[config.mk]
export PLATFORM = ihp-sg13g2
export DESIGN_NAME = fp_unit_scheduler
export DESIGN_NICKNAME = d
export VERILOG_FILES = /design/src/rtl/fx_pkg.sv /design/src/rtl/rr_arbiter.sv /design/src/rtl/fp_unit_scheduler.sv
export SDC_FILE = /design/constraint.sdc
export NUM_CORES = 1
export LEC_CHECK = 0
export BUFFER_PORTS_ARGS = -buffer_cell sg13g2_buf_2
export CORE_MARGIN = 30
export CORE_UTILIZATION = 46
export CTS_CLUSTER_SIZE = 6
export DETAILED_ROUTE_END_ITERATION = 8
export PLACE_DENSITY_LB_ADDON = 0.05
export SYNTH_ARGS = -nofsm -noshare
export SYNTH_HDL_FRONTEND = slang
export SYNTH_HIERARCHICAL = 1
export SYNTH_SLANG_ARGS = --single-unit
export TNS_END_PERCENT = 50
[constraint.sdc]
create_clock -name clk -period 1.52 [get_ports clk]
set_input_delay 0 -clock clk [delete_from_list [all_inputs] [get_ports clk]]
set_output_delay 0 -clock clk [all_outputs]
set_load 0.01 [all_outputs]
[src/rtl/fx_pkg.sv]
// fx_pkg: shared FP constants, altfp operator latencies and the result-routing tag type
package fx_pkg;
  localparam logic [31:0] FP_ONE = 32'h3F800000;
  localparam logic [31:0] FP_NEG_ONE = 32'hBF800000;
  localparam int MULT_LAT = 5;
  localparam int SUB_LAT = 7;
  localparam int EXP_LAT = 17;
  localparam int MAX_REQ = 8;
  localparam int TAG_ID_W = $clog2(MAX_REQ);
  typedef struct packed {
    logic valid;
    logic [TAG_ID_W-1:0] id;
  } tag_t;
endpackage

[src/rtl/rr_arbiter.sv]
// rr_arbiter: round-robin pick of the first set req bit above ptr, as one-hot gnt plus index
module rr_arbiter #(
  parameter int N = 4,
  parameter int ID_W = 2
) (
  input  logic [N-1:0]    req,
  input  logic [ID_W-1:0] ptr,
  output logic [N-1:0]    gnt,
  output logic [ID_W-1:0] idx
);
  logic [ID_W-1:0] j;
  always_comb begin
    gnt = '0;
    idx = '0;
    j = '0;
    for (int k = N; k >= 1; k--) begin
      j = ID_W'((int'(ptr) + k) % N);
      if (req[j]) begin
        gnt = N'(1) << j;
        idx = j;
      end
    end
  end
endmodule

[src/rtl/fp_unit_scheduler.sv]
// fp_unit_scheduler: round-robin sharing of one fixed-latency pipelined FP operator among N_REQ requesters
module fp_unit_scheduler
  import fx_pkg::*;
#(
  parameter int N_REQ = 4,
  parameter int W = 32,
  parameter int LATENCY = MULT_LAT
) (
  input  logic               clk,
  input  logic               aclr_n,
  input  logic               enable,
  input  logic [N_REQ-1:0]   req,
  input  logic [N_REQ*W-1:0] op_a,
  input  logic [N_REQ*W-1:0] op_b,
  output logic [N_REQ-1:0]   gnt,
  output logic [W-1:0]       unit_a,
  output logic [W-1:0]       unit_b,
  output logic               unit_valid,
  input  logic [W-1:0]       unit_result,
  output logic [N_REQ-1:0]   rsp_valid,
  output logic [W-1:0]       rsp_data,
  output logic [5:0]         inflight,
  output logic               idle
);
  localparam int ID_W = $clog2(N_REQ);
  logic [ID_W-1:0] ptr, idx;
  logic [N_REQ-1:0] arb_gnt;
  logic issue, resp;
  tag_t tag_in;
  tag_t [LATENCY:0] tags;
  rr_arbiter #(.N(N_REQ), .ID_W(ID_W)) u_arb (
    .req(req),
    .ptr(ptr),
    .gnt(arb_gnt),
    .idx(idx)
  );
  assign gnt = (enable && aclr_n) ? arb_gnt : '0;
  assign issue = |gnt;
  assign resp = tags[LATENCY].valid;
  assign tag_in = '{valid: issue, id: TAG_ID_W'(idx)};
  assign idle = (inflight == '0) && !issue;
  always_ff @(posedge clk or negedge aclr_n) begin
    if (!aclr_n) begin
      ptr <= ID_W'(N_REQ - 1);
      unit_a <= '0;
      unit_b <= '0;
      unit_valid <= 1'b0;
      tags <= '0;
      rsp_valid <= '0;
      rsp_data <= '0;
      inflight <= '0;
    end else begin
      unit_valid <= issue;
      tags <= {tags[LATENCY-1:0], tag_in};
      rsp_valid <= resp ? N_REQ'(1) << tags[LATENCY].id : '0;
      inflight <= inflight + 6'(issue) - 6'(resp);
      if (issue) begin
        ptr <= idx;
        unit_a <= op_a[idx*W +: W];
        unit_b <= op_b[idx*W +: W];
      end
      if (resp) rsp_data <= unit_result;
    end
  end
endmodule
## Yosys cells after proc, flatten, opt, wreduce, memory -nomap -nowiden

Index checks and enable logic that the tools add are counted.

- Output and inout port bits: 112
- Word-level logic and storage cells: 58
- Bits in registers: 126

- Reductions and logical operators: 5
- Shift-type cells: 7
- $lt $le $gt $ge: 4
- Add/subtract/negate cells: 6
- Muxes and demuxes: 18

Operator list:

| operator | count |
|---|---|
| $shiftx 128x8->32 | 2 |
| $mux 4 | 6 |
| $shl 1x2->4 const A | 5 |
| $lt 2x3->1 const B | 4 |
| $bmux 1 s2 | 4 |
| $mux 2 | 4 |
| $add 6x1->6 | 1 |
| $logic_not 6->1 | 1 |
| $sub 6x1->6 | 1 |
| $add 2x1->2 const B | 2 |
| $add 2x2->2 const B | 2 |
| $mux 1 | 4 |
| $reduce_or 4->1 | 1 |
| $logic_and 1x1->1 | 2 |
| $logic_not 1->1 | 1 |

## Longest topological paths before layout

- Depth in word-level cells: 11
- Gate-level depth with buffers: 12

## Modules after synthesis

The synthesis kept the hierarchy.

By module, submodules not included:

| module | seq. area each (um^2) | cells an instance | instances | area each (um^2) |
|---|---|---|---|---|
| fp_unit_scheduler | 6,172.6 | 364 | 1 | 11,372.7 |
| rr_arbiter | 0.0 | 31 | 1 | 304.8 |

## Least setup slack after synthesis

No wires, ideal clock.

- Path kind: register to register
- From: register ptr[0]
- To: register unit_a[0]
- Data arrival time: 1,191 ps
- Period minus slack after synthesis: 1,313 ps
- Slack: 207 ps
- Cell stages (with the launch flop): 10
- Data required time: 1,398 ps
- Path through: dfrbpq_1 inv_1 nand2b_1 a21o_1 nand3_1 buf_8 buf_8 buf_4 mux4_1 mux2_1

- Elaborated cells between the ends (all ways): 27

RTL lines:

| what | line | RTL |
|---|---|---|
| start, declared | fp_unit_scheduler.sv:26 | `logic [ID_W-1:0] ptr, idx;` |
| start signal, assigned | fp_unit_scheduler.sv:44 | `ptr <= ID_W'(N_REQ - 1);` |
| start signal, assigned | fp_unit_scheduler.sv:58 | `ptr <= idx;` |
| $add 2x1->2 | rr_arbiter.sv:17 | `j = ID_W'((int'(ptr) + k) % N);` |
| $bmux 1 s2 | rr_arbiter.sv:18 | `if (req[j]) begin` |
| $mux 1 (not written as such) | rr_arbiter.sv:18 |  |
| $mux 2 (3 in series) | rr_arbiter.sv:18 |  |
| $mux 2 * | rr_arbiter.sv:18 |  |
| net idx[0] | fp_unit_scheduler.sv:26 |  |
| $shiftx 128x8->32 * | fp_unit_scheduler.sv:59 | `unit_a <= op_a[idx*W +: W];` |
| end signal, assigned | fp_unit_scheduler.sv:59 |  |
| end, declared | fp_unit_scheduler.sv:16 | `output logic [W-1:0] unit_a,` |

The timed path passes the listed nets; every way through them passes the cells marked *. The select of a mux whose other input is x is not followed.
A chain may end at the register's enable or synchronous reset.

## Final worst setup path

- From: register ptr[0]
- To: output idle

- Cells in the longest elaborated chain, start to end: 11
- Elaborated cells between the ends (all ways): 24

Ends and longest elaborated chain:

| what | line | RTL |
|---|---|---|
| $add 2x1->2 | rr_arbiter.sv:17 |  |
| $bmux 1 s2 | rr_arbiter.sv:18 |  |
| $mux 1 (not written as such) | rr_arbiter.sv:18 |  |
| $mux 4 (3 in series) | rr_arbiter.sv:18 |  |
| $mux 4 * | rr_arbiter.sv:18 |  |
| net arb_gnt[1] | fp_unit_scheduler.sv:27 | `logic [N_REQ-1:0] arb_gnt;` |
| $mux 4 * | fp_unit_scheduler.sv:37 | `assign gnt = (enable && aclr_n) ? arb_gnt : '0;` |
| $reduce_or 4->1 * | fp_unit_scheduler.sv:38 | `assign issue = \|gnt;` |
| $logic_not 1->1 * | fp_unit_scheduler.sv:41 | `assign idle = (inflight == '0) && !issue;` |
| $logic_and 1x1->1 * | fp_unit_scheduler.sv:41 |  |
| end, declared | fp_unit_scheduler.sv:23 | `output logic idle` |

Marks and branches as above.

==> impl_metrics.tcl <==
set metrics [dict create \
    diodes 0 \
    drv_fanout 1 \
    grt_overflow_total 0 \
    die_h_um 219.3 \
    cts_buffers 49 \
    yosys-top-cells-area "dfrbpq_1 (53%), mux4_1 (21%), mux2_1 (15%)" \
    clock_sinks 126 \
    wire_per_inst_um 42.97 \
    nets 1442 \
    worstSetupPathType "reg -> out" \
    row_count 42 \
    synth_warnings 4 \
    wl_metal2_um 27360 \
    hp-class "in -> reg" \
    worst_pin_slew_ns 0.2507 \
    synth_top_area_cell "dfrbpq_1" \
    drt-vias-per-instance 6.137 \
    end_kind "primary output" \
    port_buffers 406 \
    postRouteAntennaNets 0 \
    slowest_stage "dfrbpq_2" \
    ys_seq_elements 126 \
    relSlewSlack_pct 90.00 \
    status "complete, but fails checks" \
    violations "hold timing, fanout limit" \
    syn_nets 690 \
    yosys.area_share.simple_pct 3.978 \
    power.leakage_nw 528.5 \
    finalNonFillerCells 1147 \
    synth_compound_area_share_pct 1.150 \
    clkPwrFrac_pct 24.5 \
    dr.pass1.iters 5 \
    layout-drive-gt1-share_pct 43.94 \
    max_freq_ghz 0.6699 \
    crit_chain "inv_4, nand2b_1, a21o_1, a21o_1, nor4_2, nor2b_2, buf_8, buf_8, nor2_2, buf_2" \
    rsz0062_at_grt "true" \
    swShare_pct 24.26 \
    clockBufferDepth 3 \
    power_frac_comb_pct 35.1 \
    die_area_sq_um 48110 \
    wl_metal3_um 18930 \
    cts_tree "done" \
    switchingPower_mw 4.335 \
    hold-worst-slack_ns -0.003683 \
    synth_comb_area_leader "multiplexers" \
    syn_inst 395 \
    nWellTaps 0 \
    grt_max_degree 17 \
    power.internal_mw 13.54 \
    finalWirelength_um 49280 \
    p_total_mw 17.87 \
    num_vias 7039 \
    skew_ns 0.006323 \
    drt_iter0_drc 673 \
    cp_slowest_stage_delay_ns 0.20 \
    min_period_ns 1.493 \
    hpwl_um 31830 \
    wl_metal4_um 2915 \
    gp_congestion 0.6493 \
    ir_worst_vdd_mv 11.13 \
    period_share_pct 98.21 \
    cap_violations 0 \
    root_buffer "buf_8" \
    netlist.area_leader.share_pct 52.86 \
    clk_pin_slew_ns 0.02 \
    hold_viol_final 1 \
    synthMuxAreaShare_pct 36.64 \
    track_usage_pct 11.99 \
    grt_pass1_vias 6818 \
    coreArea_sq_um 25220 \
    grt_pass1_wl_um 61290 \
    dieWidth_um 219.3 \
    ys_seq_area_share_pct 52.86 \
    areaGrowthSynthToFinish_pct 82.60 \
    cp.buffers_inverters 4 \
    netlist-cell-type-count 30 \
    placed_cells 836 \
    drv_slew 0 \
    fin_util_pct 84.53 \
    clk_latency_ns 0.37 \
    syn_avg_cell_area_sq_um 29.56 \
    start_util_pct 46.30 \
    start_kind "flop" \
    netlist_area_sq_um 11680 \
    setup_viol 0 \
    cellPowerDensity_nw_per_um2 838.1 \
    io-pin-count 407 \
    antenna_found_initial 0 \
    drcViolationCount 0 \
    synth-xor-area-share_pct 0.7458 \
    htree_num_levels 5 \
    cp_top_family "simple AND/OR/NAND/NOR gates" \
    cp.arrival_ns 1.49 \
    pwr-share-seq_pct 40.4 \
    crit_required_ns 1.52 \
    cp_max_fo 5 \
]
cell families (layout without fill, tap and decap cells):
kind of cell / after synthesis / in the layout
mux: 165 / 165
flops: 126 / 126
simple gates: 49 / 49
buf+inv: 36 / 788
compound gates: 13 / 13
xor+xnor: 6 / 6
layout by cell type (no fill, tap or decap), drive strengths merged:
| cell | instances |
|---|---|
| nor3 | 5 |
| a21oi | 6 |
| nand3b | 3 |
| mux2 | 101 |
| inv | 7 |
| buf | 526 |
| nand2 | 3 |
| mux4 | 64 |
| and2 | 6 |
| o21ai | 4 |
| a21o | 3 |
| nand4 | 1 |
| xnor2 | 6 |
| nand2b | 6 |
| nor4 | 1 |
| nor2b | 3 |
| or2 | 3 |
| and3 | 3 |
| dfrbpq | 126 |
| dlygate4sd3 | 255 |
| nor2 | 11 |
| nand3 | 4 |
stage by stage:
step	instance area, sq um	setup slack, ns	setup TNS, ns
detailed placement	15520	0.04611	0
floorplan	11680	0.2073	0
CTS	20000	0.001725	0
global route	21320	-0.03833	-0.1025
global placement	15520	0.07927	0
finish	21320	0.02727	0
layer usage:
layer,vias up,share of wire (%),GRT usage [%]
Metal1,3198,-,-
Metal5,-,0.16,0
Metal3,341,38,17.32
Metal2,3494,56,31.66
Metal4,6,5.9,0.6175
cells in the mapped netlist:
cell and count:
nand4_1 1, and3_1 3, mux2_1 97, nand3b_1 3
mux4_1 64, dfrbpq_1 126, a21o_1 3, or2_1 3
buf_8 12, inv_1 5, buf_1 6, buf_16 1
xnor2_1 6, nor2_2 1, and2_1 5, nand2b_1 6
a21oi_1 5, nor2b_2 1, a21oi_2 1, buf_2 6
o21ai_1 4, mux2_2 4, nor4_2 1, nor2b_1 2
nor2_1 10, nand2_1 3, nand3_1 4, nor3_1 5
buf_4 6, and2_2 1
flip-flops by register name, summed over array words and instances (netlist names):
signal and cells:
tags 17, inflight 6, rsp_data 32, rsp_valid 4, unit_b 32, unit_a 32
resp 1, ptr 2
what timing repair did:
item,CTS,global route
hold buffers,179,76
endpoints found under the hold margin,95,46
setup buffers,3,2
resized for setup,6,13
setup endpoints to repair,1,48
pin swaps,2,2
power by group through the flow:
stage          registers [mW]  logic, mW  clock network, mW
2_1_floorplan            7.33       3.36                  0
3_3_place_gp             7.14       5.54                  0
3_5_place_dp             7.17       5.61                  0
4_1_cts                  7.17       5.93               4.37
5_1_grt                  7.33       6.59               4.58
6_report                 7.22       6.27               4.37
tightest hold or removal path: stages:
cell and delay (ns):
buf_2 0.05, mux4_1 0.15, mux2_1 0.09
final cells by class:
type	count	area, sq um
inverters	5	34.47
flip-flops and latches	126	6174
repair buffers	732	8608
clock inverters	2	10.89
clock buffers	49	1504
multi-input cells	233	4991
fillers	700	3901
path summary, 6_finish.rpt:
check	start	to	depth (start not counted)	slack [ns]
setup / recovery	ptr[0]	idle	10	0.03
hold / removal	op_a[99]	unit_a[3]	3	-0.004
setup reg to reg	ptr[1]	unit_b[6]	10	0.06
hold reg to reg	tags[12]	tags[16]	0	0.18
max in group asynchronous	aclr_n	unit_a[31]	4	0.84
min in group asynchronous	aclr_n	rsp_data[29]	2	0.05
No activity file was read; power rests on OpenSTA's default activity.
